<file path="src/rtl/i2s_msb_receiver_if.sv">
// Show-ahead sample stream from the I2S MSB-justified receiver to its consumer.
// The master side presents the FIFO head and the slave side pops it with ready_i.
interface i2s_msb_receiver_if #(
  parameter int SAMPLE_BITS = 24,
  parameter int SLOT_W      = 1
);
  logic [SAMPLE_BITS-1:0] sample_o;
  logic [SLOT_W-1:0]      slot_o;
  logic                   valid_o;
  logic                   ready_i;

  modport master (output sample_o, output slot_o, output valid_o, input ready_i);
  modport slave  (input sample_o, input slot_o, input valid_o, output ready_i);
endinterface

</file>
<file path="src/rtl/i2s_msb_receiver.sv">
// Deserialises an MSB-justified I2S stream into {slot, sample} entries held in a
// small show-ahead FIFO. It flags framing errors and samples dropped on overflow.
module i2s_msb_receiver #(
  parameter int SLOTS       = 2,
  parameter int SLOT_BITS   = 32,
  parameter int SAMPLE_BITS = 24,
  parameter int FIFO_BITS   = 3
) (
  input  logic                clk_x4_i,
  input  logic                reset_ni,
  input  logic                i2s_data_i,
  input  logic                i2s_bclk_i,
  input  logic                i2s_lrclk_i,
  input  logic                i2s_running_i,
  i2s_msb_receiver_if.master  stream,
  output logic                overflow_o,
  input  logic                clr_i,
  output logic                frame_err_o
);
  localparam int SLOT_W  = $clog2(SLOTS);
  localparam int BIT_W   = $clog2(SLOT_BITS);
  localparam int DEPTH   = 2 ** FIFO_BITS;
  localparam int CNT_W   = FIFO_BITS + 1;
  localparam int ENTRY_W = SLOT_W + SAMPLE_BITS;

  typedef enum logic [1:0] {
    IDLE    = 2'b00,
    HUNT    = 2'b01,
    CAPTURE = 2'b10
  } state_t;

  state_t                   state_r;
  logic                     data_r, bclk_r, bclk_d_r, lrclk_r, lrclk_prev_r;
  logic [BIT_W-1:0]         bit_r;
  logic [SLOT_W-1:0]        slot_r;
  logic [SAMPLE_BITS-2:0]   shift_r;
  logic                     frame_err_r, overflow_r, valid_r;
  logic [ENTRY_W-1:0]       mem_r [DEPTH];
  logic [ENTRY_W-1:0]       head_r;
  logic [FIFO_BITS-1:0]     wr_ptr_r, rd_ptr_r;
  logic [CNT_W-1:0]         count_r;

  logic                     bclk_rise_s, frame_start_s, frame_pos0_s;
  logic                     push_s, pop_s, full_s, do_push_s, drop_s;
  logic [ENTRY_W-1:0]       wdata_s, head_next_s;
  logic [FIFO_BITS-1:0]     rd_ptr_next_s;
  logic [CNT_W-1:0]         count_next_s;

  assign bclk_rise_s   = bclk_r & ~bclk_d_r;
  assign frame_start_s = bclk_rise_s & lrclk_r & ~lrclk_prev_r;
  // Counters hold the position of the next expected bit; position 0 must be a frame start.
  assign frame_pos0_s  = (bit_r == '0) && (slot_r == '0);
  assign push_s        = i2s_running_i && (state_r == CAPTURE) && bclk_rise_s &&
                         !frame_start_s && (bit_r == BIT_W'(SAMPLE_BITS - 1));
  assign wdata_s       = {slot_r, shift_r, data_r};

  assign pop_s     = valid_r & stream.ready_i;
  assign full_s    = (count_r == CNT_W'(DEPTH));
  assign do_push_s = push_s && (!full_s || pop_s);
  assign drop_s    = push_s && full_s && !pop_s;

  // Input registers and previous-edge history for bclk/lrclk detection.
  always_ff @(posedge clk_x4_i or negedge reset_ni) begin
    if (!reset_ni) begin
      data_r       <= 1'b0;
      bclk_r       <= 1'b0;
      bclk_d_r     <= 1'b0;
      lrclk_r      <= 1'b0;
      lrclk_prev_r <= 1'b0;
    end else begin
      data_r   <= i2s_data_i;
      bclk_r   <= i2s_bclk_i;
      bclk_d_r <= bclk_r;
      lrclk_r  <= i2s_lrclk_i;
      if (bclk_rise_s) begin
        lrclk_prev_r <= lrclk_r;
      end else begin
        lrclk_prev_r <= lrclk_prev_r;
      end
    end
  end

  // Framing state machine: bit/slot counters, shift register and error pulse.
  always_ff @(posedge clk_x4_i or negedge reset_ni) begin
    if (!reset_ni) begin
      state_r     <= IDLE;
      bit_r       <= '0;
      slot_r      <= '0;
      shift_r     <= '0;
      frame_err_r <= 1'b0;
    end else if (!i2s_running_i) begin
      state_r     <= IDLE;
      bit_r       <= '0;
      slot_r      <= '0;
      shift_r     <= '0;
      frame_err_r <= 1'b0;
    end else begin
      frame_err_r <= 1'b0;
      case (state_r)
        IDLE: begin
          state_r <= HUNT;
        end
        HUNT: begin
          if (frame_start_s) begin
            state_r <= CAPTURE;
            bit_r   <= BIT_W'(1);
            slot_r  <= '0;
            shift_r <= {shift_r[SAMPLE_BITS-3:0], data_r};
          end
        end
        CAPTURE: begin
          if (bclk_rise_s) begin
            if (frame_start_s) begin
              // An early frame start restarts the frame at this bit.
              frame_err_r <= !frame_pos0_s;
              bit_r       <= BIT_W'(1);
              slot_r      <= '0;
              shift_r     <= {shift_r[SAMPLE_BITS-3:0], data_r};
            end else if (frame_pos0_s) begin
              frame_err_r <= 1'b1;
              state_r     <= HUNT;
              bit_r       <= '0;
              slot_r      <= '0;
            end else begin
              shift_r <= {shift_r[SAMPLE_BITS-3:0], data_r};
              if (bit_r == BIT_W'(SLOT_BITS - 1)) begin
                bit_r  <= '0;
                slot_r <= (slot_r == SLOT_W'(SLOTS - 1)) ? '0 : slot_r + 1'b1;
              end else begin
                bit_r <= bit_r + 1'b1;
              end
            end
          end
        end
        default: begin
          state_r <= IDLE;
        end
      endcase
    end
  end

  // Next occupancy, read pointer and show-ahead head (bypass when the push becomes head).
  always_comb begin
    count_next_s  = count_r;
    rd_ptr_next_s = rd_ptr_r;
    if (do_push_s && !pop_s) begin
      count_next_s = count_r + 1'b1;
    end else if (!do_push_s && pop_s) begin
      count_next_s = count_r - 1'b1;
    end else begin
      count_next_s = count_r;
    end
    if (pop_s) begin
      rd_ptr_next_s = rd_ptr_r + 1'b1;
    end else begin
      rd_ptr_next_s = rd_ptr_r;
    end
    if (do_push_s && (wr_ptr_r == rd_ptr_next_s)) begin
      head_next_s = wdata_s;
    end else begin
      head_next_s = mem_r[rd_ptr_next_s];
    end
  end

  // FIFO storage, pointers, registered head/valid and sticky overflow.
  always_ff @(posedge clk_x4_i or negedge reset_ni) begin
    if (!reset_ni) begin
      for (int i = 0; i < DEPTH; i++) begin
        mem_r[i] <= '0;
      end
      wr_ptr_r   <= '0;
      rd_ptr_r   <= '0;
      count_r    <= '0;
      head_r     <= '0;
      valid_r    <= 1'b0;
      overflow_r <= 1'b0;
    end else begin
      if (do_push_s) begin
        mem_r[wr_ptr_r] <= wdata_s;
        wr_ptr_r        <= wr_ptr_r + 1'b1;
      end
      rd_ptr_r <= rd_ptr_next_s;
      count_r  <= count_next_s;
      head_r   <= head_next_s;
      valid_r  <= (count_next_s != '0);
      if (drop_s) begin
        overflow_r <= 1'b1;
      end else if (clr_i) begin
        overflow_r <= 1'b0;
      end else begin
        overflow_r <= overflow_r;
      end
    end
  end

  assign stream.sample_o = head_r[SAMPLE_BITS-1:0];
  assign stream.slot_o   = head_r[ENTRY_W-1 -: SLOT_W];
  assign stream.valid_o  = valid_r;
  assign overflow_o      = overflow_r;
  assign frame_err_o     = frame_err_r;
endmodule

</file>
<file path="src/flat_wrapper.sv">
// flat-port wrapper written by rule: the top's interface ports become plain ports
module i2s_msb_receiver_flat 
#(
  parameter int SLOTS       = 2,
  parameter int SLOT_BITS   = 32,
  parameter int SAMPLE_BITS = 24,
  parameter int FIFO_BITS   = 3
)
  (clk_x4_i, reset_ni, i2s_data_i, i2s_bclk_i, i2s_lrclk_i, i2s_running_i, overflow_o, clr_i, frame_err_o, stream_sample_o, stream_slot_o, stream_valid_o, stream_ready_i);
  i2s_msb_receiver_if #(.SAMPLE_BITS(SAMPLE_BITS), .SLOT_W(1)) stream_i ();
  input  logic clk_x4_i;
  input  logic reset_ni;
  input  logic i2s_data_i;
  input  logic i2s_bclk_i;
  input  logic i2s_lrclk_i;
  input  logic i2s_running_i;
  output logic overflow_o;
  input  logic clr_i;
  output logic frame_err_o;
  output wire logic [$bits(stream_i.sample_o)-1:0] stream_sample_o;
  output wire logic [$bits(stream_i.slot_o)-1:0] stream_slot_o;
  output wire logic [$bits(stream_i.valid_o)-1:0] stream_valid_o;
  input wire logic [$bits(stream_i.ready_i)-1:0] stream_ready_i;
  assign stream_sample_o = stream_i.sample_o;
  assign stream_slot_o = stream_i.slot_o;
  assign stream_valid_o = stream_i.valid_o;
  assign stream_i.ready_i = stream_ready_i;
  i2s_msb_receiver #(.SLOTS(SLOTS), .SLOT_BITS(SLOT_BITS), .SAMPLE_BITS(SAMPLE_BITS), .FIFO_BITS(FIFO_BITS)) u_core (.clk_x4_i(clk_x4_i), .reset_ni(reset_ni), .i2s_data_i(i2s_data_i), .i2s_bclk_i(i2s_bclk_i), .i2s_lrclk_i(i2s_lrclk_i), .i2s_running_i(i2s_running_i), .stream(stream_i), .overflow_o(overflow_o), .clr_i(clr_i), .frame_err_o(frame_err_o));
endmodule
</file>
<file path="config.mk">
export PLATFORM = asap7
export DESIGN_NAME = i2s_msb_receiver_flat
export DESIGN_NICKNAME = d
export VERILOG_FILES = /design/src/rtl/i2s_msb_receiver_if.sv /design/src/rtl/i2s_msb_receiver.sv /design/src/flat_wrapper.sv
export SDC_FILE = /design/constraint.sdc
export NUM_CORES = 1
export LEC_CHECK = 0
export ABC_CLOCK_PERIOD_IN_PS = 500
export BUFFER_PORTS_ARGS = -buffer_cell BUFx3_ASAP7_75t_R
export CAP_MARGIN = 0
export CORE_UTILIZATION = 45
export CORNER = TC
export CTS_CLUSTER_SIZE = 30
export DETAILED_ROUTE_END_ITERATION = 7
export PLACE_DENSITY = 0.68
export SLEW_MARGIN = 20
export SYNTH_ARGS = -nofsm -noshare
export SYNTH_HDL_FRONTEND = slang
export SYNTH_SLANG_ARGS = --single-unit
</file>
<file path="constraint.sdc">
# times in ps, capacitances in fF
create_clock -name clk_x4_i -period 500 [get_ports clk_x4_i]
set_clock_uncertainty 10 [all_clocks]
set_input_delay 100 -clock clk_x4_i [delete_from_list [all_inputs] [get_ports clk_x4_i]]
set_output_delay 100 -clock clk_x4_i [all_outputs]
set_load 1 [all_outputs]
</file>
<file path="asap7_excerpts/config.mk">
# Some lines of asap7/config.mk
# A value set with ?= is a default, which the design's own settings replace.
export DONT_USE_CELLS          = *x1p*_ASAP7* *xp*_ASAP7*
export DONT_USE_CELLS          += SDF* ICG*
export MIN_ROUTING_LAYER       ?= M2
export MIN_CLK_ROUTING_LAYER   ?= M4
export MAX_ROUTING_LAYER       ?= M7
</file>
<file path="asap7_excerpts/tech.lef">
# Some lines of asap7/lef/asap7_tech_1x_201209.lef
LAYER M2
  TYPE ROUTING ;
  DIRECTION HORIZONTAL ;
  WIDTH 0.018 ;
  PITCH 0.045 0.036 ;
END M2
LAYER M3
  TYPE ROUTING ;
  DIRECTION VERTICAL ;
  PITCH 0.036 ;
  WIDTH 0.018 ;
END M3
LAYER M4
  TYPE ROUTING ;
  DIRECTION HORIZONTAL ;
  PITCH 0.048 ;
  WIDTH 0.024 ;
END M4
LAYER M5
  TYPE ROUTING ;
  DIRECTION VERTICAL ;
  PITCH 0.048 ;
  WIDTH 0.024 ;
END M5
LAYER M6
  TYPE ROUTING ;
  DIRECTION HORIZONTAL ;
  PITCH 0.064 ;
  WIDTH 0.032 ;
END M6
LAYER M7
  TYPE ROUTING ;
  DIRECTION VERTICAL ;
  PITCH 0.064 ;
  WIDTH 0.032 ;
  TYPE ROUTING ;
  DIRECTION VERTICAL ;
END M7
# Some lines of asap7/lef/asap7sc7p5t_28_R_1x_220121a.lef
SITE asap7sc7p5t
  CLASS CORE ;
  SIZE 0.054 BY 0.270 ;
END asap7sc7p5t
</file>
<file path="asap7_excerpts/setRC.tcl">
# Some lines of asap7/setRC.tcl
# Resistance in kohm and capacitance in fF, per um of wire. Final timing uses extracted values instead.
set_layer_rc -layer M2 -resistance 4.62311E-02 -capacitance 1.84542E-01
set_layer_rc -layer M3 -resistance 3.63251E-02 -capacitance 1.53955E-01
set_layer_rc -layer M4 -resistance 2.03083E-02 -capacitance 1.89434E-01
set_layer_rc -layer M5 -resistance 1.93005E-02 -capacitance 1.71593E-01
set_layer_rc -layer M6 -resistance 1.18619E-02 -capacitance 1.76146E-01
set_layer_rc -layer M7 -resistance 1.25311E-02 -capacitance 1.47030E-01
set_wire_rc -signal -resistance 3.23151E-02 -capacitance 1.73323E-01
set_wire_rc -clock -resistance 5.13971E-02 -capacitance 1.44549E-01
</file>
<file path="asap7_excerpts/cells.lib">
/* Excerpt of the cell library that the flow read, with its values unchanged. It holds, for a
   selection of cell families, the type with the most total area after synthesis. Some cells of the
   worst setup path after synthesis are included. Delay tables are given for some arcs of that path.
   Of an arc's conditions, only those that set its delay on the path are kept. Units and nominal
   conditions, the same in each file, are given once. Everything else is left out. */
/* asap7/lib/NLDM/asap7sc7p5t_AO_RVT_TT_nldm_211120.lib.gz */
library (asap7sc7p5t_AO_RVT_TT_nldm_211120) {
  delay_model : table_lookup;
  capacitive_load_unit (1,ff);
  leakage_power_unit : "1pW";
  time_unit : "1ps";
  voltage_unit : "1V";
  nom_temperature : 25;
  nom_voltage : 0.7;
  operating_conditions (PVT_0P7V_25C) {
    process : 1;
    temperature : 25;
    voltage : 0.7;
  }
  cell (AOI211x1_ASAP7_75t_R) {
    area : 0.17496;
    leakage_power () {
      value : 89.8689;
    }
    pin (Y) {
      direction : output;
      function : "(!A1 * !B * !C) + (!A2 * !B * !C)";
      max_capacitance : 46.08;
    }
    pin (A1) {
      direction : input;
      capacitance : 0.821352;
      rise_capacitance : 0.813361;
      fall_capacitance : 0.821352;
    }
    pin (A2) {
      direction : input;
      capacitance : 0.905058;
      rise_capacitance : 0.889274;
      fall_capacitance : 0.905058;
    }
    pin (B) {
      direction : input;
      capacitance : 0.880672;
      rise_capacitance : 0.866963;
      fall_capacitance : 0.880672;
    }
    pin (C) {
      direction : input;
      capacitance : 0.96419;
      rise_capacitance : 0.96419;
      fall_capacitance : 0.96351;
    }
  }
}
/* asap7/lib/NLDM/asap7sc7p5t_OA_RVT_TT_nldm_211120.lib.gz */
library (asap7sc7p5t_OA_RVT_TT_nldm_211120) {
  cell (OA21x2_ASAP7_75t_R) {
    area : 0.10206;
    leakage_power () {
      value : 177.822;
    }
    pin (Y) {
      direction : output;
      function : "(A1 * B) + (A2 * B)";
      max_capacitance : 92.16;
    }
    pin (A1) {
      direction : input;
      capacitance : 0.554684;
      rise_capacitance : 0.547145;
      fall_capacitance : 0.554684;
    }
    pin (A2) {
      direction : input;
      capacitance : 0.584891;
      rise_capacitance : 0.583924;
      fall_capacitance : 0.584891;
    }
    pin (B) {
      direction : input;
      capacitance : 0.572654;
      rise_capacitance : 0.572654;
      fall_capacitance : 0.565111;
    }
  }
}
/* asap7/lib/NLDM/asap7sc7p5t_SEQ_RVT_TT_nldm_220123.lib */
library (asap7sc7p5t_SEQ_RVT_TT_nldm_220123) {
  cell (DFFASRHQNx1_ASAP7_75t_R) {
    area : 0.37908;
    leakage_power () {
      value : 288.555;
    }
    pin (QN) {
      direction : output;
      function : "IQN";
      max_capacitance : 46.08;
    }
    pin (CLK) {
      direction : input;
      capacitance : 0.462899;
      rise_capacitance : 0.462899;
      fall_capacitance : 0.461096;
    }
    pin (D) {
      direction : input;
      capacitance : 0.561679;
      rise_capacitance : 0.561679;
      fall_capacitance : 0.558755;
    }
    pin (RESETN) {
      direction : input;
      capacitance : 0.73979;
      rise_capacitance : 0.73979;
      fall_capacitance : 0.737324;
    }
    pin (SETN) {
      direction : input;
      capacitance : 1.07945;
      rise_capacitance : 1.07724;
      fall_capacitance : 1.07945;
    }
    ff (IQN,IQNN) {
      clear : "!SETN";
      clocked_on : "CLK";
      next_state : "!D";
      preset : "!RESETN";
    }
  }
}
/* asap7/lib/NLDM/asap7sc7p5t_SIMPLE_RVT_TT_nldm_211120.lib.gz */
library (asap7sc7p5t_SIMPLE_RVT_TT_nldm_211120) {
  lu_table_template (delay_template_7x7_x1) {
    variable_1 : input_net_transition;
    variable_2 : total_output_net_capacitance;
  }
  cell (NAND2x1_ASAP7_75t_R) {
    area : 0.08748;
    leakage_power () {
      value : 91.2355;
    }
    pin (Y) {
      direction : output;
      function : "(!A) + (!B)";
      max_capacitance : 46.08;
    }
    pin (A) {
      direction : input;
      capacitance : 0.990183;
      rise_capacitance : 0.990183;
      fall_capacitance : 0.953971;
    }
    pin (B) {
      direction : input;
      capacitance : 0.990331;
      rise_capacitance : 0.988843;
      fall_capacitance : 0.990331;
    }
  }
  cell (NAND3x2_ASAP7_75t_R) {
    area : 0.2916;
    pin (Y) {
      direction : output;
      function : "(!A) + (!B) + (!C)";
      max_capacitance : 92.16;
      timing () {
        related_pin : "B";
        timing_sense : negative_unate;
        timing_type : combinational;
        cell_rise (delay_template_7x7_x1) {
          index_1 ("5, 10, 20, 40, 80, 160, 320");
          index_2 ("1.44, 2.88, 5.76, 11.52, 23.04, 46.08, 92.16");
          values ( \
            "12.5566, 15.6118, 21.5359, 33.1688, 56.2466, 102.274, 194.247", \
            "14.2226, 17.2823, 23.2594, 34.9479, 57.9799, 104.003, 195.996", \
            "17.7702, 20.8976, 26.8154, 38.4774, 61.6238, 107.719, 199.506", \
            "23.8288, 27.7696, 34.2778, 45.954, 69.0456, 115.086, 206.636", \
            "32.7911, 37.8482, 46.7584, 60.8962, 84.2731, 129.578, 221.84", \
            "45.7105, 52.463, 64.6676, 83.5787, 113.244, 160.205, 251.754", \
            "65.3356, 74.6282, 90.7735, 115.779, 157.229, 218.026, 312.83" \
          );
        }
      }
    }
    pin (A) {
      direction : input;
      capacitance : 2.64384;
      rise_capacitance : 2.63564;
      fall_capacitance : 2.64384;
    }
    pin (B) {
      direction : input;
      capacitance : 2.58437;
      rise_capacitance : 2.58437;
      fall_capacitance : 2.48256;
    }
    pin (C) {
      direction : input;
      capacitance : 2.38467;
      rise_capacitance : 2.38467;
      fall_capacitance : 2.26772;
    }
  }
  cell (XNOR2x2_ASAP7_75t_R) {
    area : 0.16038;
    pin (Y) {
      direction : output;
      function : "(A * B) + (!A * !B)";
      max_capacitance : 92.16;
      timing () {
        related_pin : "B";
        timing_sense : negative_unate;
        timing_type : combinational;
        when : "!A";
        cell_fall (delay_template_7x7_x1) {
          index_1 ("5, 10, 20, 40, 80, 160, 320");
          index_2 ("1.44, 2.88, 5.76, 11.52, 23.04, 46.08, 92.16");
          values ( \
            "34.1295, 37.7838, 43.7251, 54.0229, 73.1925, 110.789, 185.707", \
            "35.6131, 39.2336, 45.1802, 55.4651, 74.6497, 112.252, 187.178", \
            "38.2382, 41.883, 47.8217, 58.1077, 77.2829, 114.908, 189.825", \
            "42.1618, 45.8018, 51.7357, 62.0223, 81.1895, 118.785, 193.701", \
            "47.7911, 51.4048, 57.3205, 67.564, 86.7248, 124.338, 199.27", \
            "55.7011, 59.3283, 65.2642, 75.5284, 94.6766, 132.29, 207.137", \
            "66.5066, 70.1011, 76.0546, 86.3914, 105.582, 143.169, 218.006" \
          );
        }
      }
    }
    pin (A) {
      direction : input;
      capacitance : 0.972655;
      rise_capacitance : 0.968393;
      fall_capacitance : 0.972655;
    }
    pin (B) {
      direction : input;
      capacitance : 0.940348;
      rise_capacitance : 0.940348;
      fall_capacitance : 0.83577;
    }
  }
}
</file>
# [Use of the excerpt's cells after synthesis]
[synth_cell_usage] lib_cell="DFFASRHQNx1" n=274 total_area_um2=103.868
[synth_cell_usage] lib_cell="OA21x2" n=205 total_area_um2=20.922
[synth_cell_usage] lib_cell="NAND2x1" n=210 total_area_um2=18.371
[synth_cell_usage] lib_cell="AOI211x1" n=101 total_area_um2=17.671
[synth_cell_usage] lib_cell="XNOR2x2" n=7 total_area_um2=1.123
[synth_cell_usage] lib_cell="NAND3x2" n=1 total_area_um2=0.292
[synth_cell_usage] lib_cell="types not in the excerpt (29)" n=555 total_area_um2=50.928
[synth_cell_usage] lib_cell="total" n=1353 total_area_um2=213.174

# [Slew, load and delay along the worst setup path after synthesis]
# OpenSTA, ideal clock, no wires.
[synth_launch] kind="input to register" port_arrival_ps=100.0
[synth_path_arcs] lib_cell="INVx1" arc="A->Y" edge_in_out="fall->rise" input_slew_ps=0.0 load_cap_fF=2.59 arc_delay_ps=12.7
[synth_path_arcs] lib_cell="OR3x1" arc="C->Y" edge_in_out="rise->rise" input_slew_ps=24.7 load_cap_fF=4.28 arc_delay_ps=34.8
[synth_path_arcs] lib_cell="XNOR2x2" arc="B->Y" edge_in_out="rise->fall" input_slew_ps=40.5 load_cap_fF=5.21 arc_delay_ps=50.7
[synth_path_arcs] lib_cell="INVx2" arc="A->Y" edge_in_out="fall->rise" input_slew_ps=24.5 load_cap_fF=5.56 arc_delay_ps=21.9
[synth_path_arcs] lib_cell="XNOR2x2" arc="B->Y" edge_in_out="rise->fall" input_slew_ps=28.8 load_cap_fF=6.23 arc_delay_ps=50.4
[synth_path_arcs] lib_cell="NAND3x2" arc="B->Y" edge_in_out="fall->rise" input_slew_ps=27.7 load_cap_fF=6.66 arc_delay_ps=31.5
[synth_path_arcs] lib_cell="BUFx3" arc="A->Y" edge_in_out="rise->rise" input_slew_ps=61.7 load_cap_fF=10.95 arc_delay_ps=43.4
[synth_path_arcs] lib_cell="AO31x2" arc="A1->Y" edge_in_out="rise->rise" input_slew_ps=36.9 load_cap_fF=0.56 arc_delay_ps=26.8
[synth_path_end] arrival_ps=372.1 t_required_ps=471.0 setup_slack_ps=98.9

==> impl_metrics.csv <==
group,metric,value,unit
outcome,status,"finished clean",
grt,grt_overflow,0,
critical_path,endpoint_kind,"flip-flop",
grt,grt_max_degree,85,
critical_path,reg2reg_depth,8,
routing,wl_per_cell,2.547,um
placement,place.detailed.hpwl,2489,um
routing,highest_layer,"M5",
clock_tree,cts_tree,"built",
clock_tree,clk_pin_slew,16,ps
floorplanning,io_pins,36,
floorplanning,die_w,23.77,um
routing,wl_m2,1647,um
sta,fmax,2244,MHz
clock_tree,cts_made_buffers,17,
sta,rsz0062_at_grt,"false",
sta,setup_viol,0,
critical_path,crit_type,"reg -> reg",
final_layout,diodes,0,
sta,finalMaxSlewViolations,0,
synth,synth_compound_area_share,23.43,%
synth,ys_seq_elements,274,
synth,syn-instance-count,1353,
critical_path,reg2reg_to,"u_core.mem_r[182]",
clock_tree,clk_latency,86,ps
floorplanning,die_height,23.77,um
synth,synthAdderAreaFrac,0,%
routing,route.m3.wl,2292,um
clock_tree,holdBufCountCts,3,
min_path,hold_class,"in -> async",
sta,tightest_slew,254.5,ps
critical_path,reg2reg_slack,54,ps
critical_path,reg2reg_from,"u_core.bit_r[0]",
clock_tree,post_cts_resized,0,
final_layout,syn2layout_area_growth,9.247,%
final_layout,seqCellArea,103.9,sq um
run,cap_viol_max_count,0,
critical_path,crit_start,"u_core.bit_r[0]",
floorplanning,core-area,468.9,sq um
clock_tree,cts_max_path_buffers,3,
final_layout,multi_input_area,94.32,sq um
synth,synth_comb_area_leader,"compound AO/OA/AOI/OAI gates",
routing,firstDrtPassIters,4,
final_layout,fin_cells,1761,
routing,drc,0,
routing,vias,14027,
pwr,p_leak,140.6,nW
synth,syn_area_per_cell,0.1576,sq um
critical_path,worstSetupEndpoint,"u_core.mem_r[182]",
synth,syn_area,213.2,sq um
placement,gp_congestion,0.5563,
sta,final.min_clock_period,445.7,ps
sta,fin_ws,54.31,ps
clock_tree,root_buffer,"BUFx8",
clock_tree,clock-sinks,274,
grt,grt_pass1_wl,6968,um
final_layout,drive_gt1_share,23.05,%
critical_path,path_max_fanout,50,
critical_path,cpMaxStageDelayCell,"DFFASRHQNx1",
critical_path,cp-start-kind,"flip-flop",
sta,slew_headroom,20.46,%
sta,fin_crit_sh,89.14,%
synth,seq_area_frac_synth,48.72,%
grt,grtUsageTotal,9.501,%
sta,whs,7.485,ps
pwr,power_density,9543,mW/mm^2
critical_path,required,553,ps
synth,synth_xor_area_share,0.5266,%
clock_tree,htreeDepth,1,
placement,io_buffers,35,
synth,synth_warnings,1,
final_layout,layout.nets,1601,
routing,ant_nets,0,
routing,avgViaCountPerCell,7.965,
floorplanning,die_area,564.8,sq um
routing,route.m4.wl,483,um
clock_tree,cts_setup_buffers,0,
placement,pre_cts_ws,45.56,ps
routing,drt_iter0_drc,432,
floorplanning,start_util,45.46,%
critical_path,crit_chain,"OR2x6 -> OR3x1 -> OR5x1 -> BUFx3 -> OR4x1 -> BUFx6f -> NAND2x1 -> OA21x2",
floorplanning,rows,80,
grt,grt_pass1_vias,12561,
synth,yosysUniqueCellTypes,35,
critical_path,critPathMaxStageDelay,83,ps
final_layout,fillers,2302,
placement,dp.cells,1731,
synth,yosys.area_share.simple,20.29,%
routing,wl,4485,um
critical_path,crit_arrival,499,ps
final_layout,layout_common_cells,"DFFASRHQNx1, TIEHIx1, NAND2x1, OA21x2, AND3x1",
pwr,ir_drop,7.491,mV
sta,setup_tns,0,ps
sta,finalHoldViolCount,0,
[critical path, delay by kind of cell (launching register included)]
family                 cells  cell delay [ps]
buffers and inverters      2               78
AND/OR/NAND/NOR            5              209
flip-flops                 1               83
AO/OA/AOI/OAI              1               24
[where the power goes]
group / switching (mW) / internal [mW] / total [mW] / leakage (nW)
Clock: 0.226 / 0.256 / 0.481 / 9.60
Combinational: 0.610 / 0.475 / 1.08 / 82.8
Sequential: 0.0460 / 0.610 / 0.656 / 48.3
[kinds of logic after synthesis]
group | count (synthesis)
and+or+nand+nor | 477
AOI/OAI and AO/OA | 385
DFF | 274
buffers and inverters | 209
xor gates and xnor gates | 7
other | 1
[routing by layer]
metal / vias up / track usage (%)
M5: 0 / 1.148
M2: 8129 / 23.88
M6: 0 / 0
M1: 4900 / -
M4: 53 / 1.416
M3: 945 / 19.93
M7: - / 0
[area by class of cell]
cell class / count / area share (%)
flip-flops and latches: 274 / 44.60
multi-input cells: 869 / 40.50
tie cells: 274 / 5.146
repair buffers: 84 / 3.650
clock buffers: 24 / 2.617
well taps: 160 / 2.003
inverters: 73 / 1.384
clock inverters: 3 / 0.1002
[metrics by stage]
step                      power (mW)  util (%)  area, sq um
after floorplan                1.538         -        225.1
after global placement         1.740     48.27        226.3
after detailed placement       1.746     48.27        226.3
after CTS                      2.223     49.67        232.9
after global routing           2.295     49.67        232.9
final                          2.222     49.67        232.9
[cells in the mapped netlist (all sizes together)]
| cell | n | area [sq um] |
|---|---|---|
| AOI21 | 2 | 0.2333 |
| OR5 | 9 | 1.050 |
| NOR3 | 3 | 0.4811 |
| AND3 | 134 | 11.72 |
| AO211 | 1 | 0.2333 |
| AO22 | 1 | 0.1312 |
| NAND2 | 210 | 18.37 |
| OR4 | 10 | 1.021 |
| OR3 | 62 | 5.424 |
| AND4 | 28 | 2.858 |
| AOI211 | 101 | 17.67 |
| NAND3 | 2 | 0.4520 |
| AOI22 | 1 | 0.1458 |
| INV | 73 | 3.208 |
| AO32 | 3 | 0.3499 |
| OR2 | 4 | 0.4374 |
| NOR2 | 1 | 0.08748 |
| XNOR2 | 7 | 1.123 |
| OA211 | 2 | 0.2333 |
| OA21 | 205 | 20.92 |
| AO21 | 37 | 3.237 |
| OAI21 | 5 | 0.5832 |
| OAI22 | 1 | 0.1458 |
| DFFASRHQN | 274 | 103.9 |
| AND5 | 4 | 0.4666 |
| AO31 | 26 | 6.065 |
| AND2 | 10 | 0.8748 |
| TIEHI | 1 | 0.04374 |
| BUF | 136 | 11.74 |
[state kept, by name, summed over array words and instances, names as in the netlist, 2 cells and up]
register	count
u_core.mem_r	200
u_core.count_r	4
u_core.shift_r	23
u_core.state_r	2
u_core.rd_ptr_r	3
u_core.wr_ptr_r	3
u_core.bit_r	5
u_core.head_r	25
[worst min path at each step]
stage	startpoint	endpoint	depth (start not counted)	slack (ps)
final	reset_ni	u_core.mem_r[40]	1	7
after global routing	clr_i	u_core.overflow_o	2	7
after CTS	clr_i	u_core.overflow_o	2	6
after detailed placement	u_core.overflow_o	u_core.overflow_o	1	47
after global placement	u_core.overflow_o	u_core.overflow_o	1	47
after floorplan	u_core.overflow_o	u_core.overflow_o	1	45
Power figures use the tool's default switching activity.
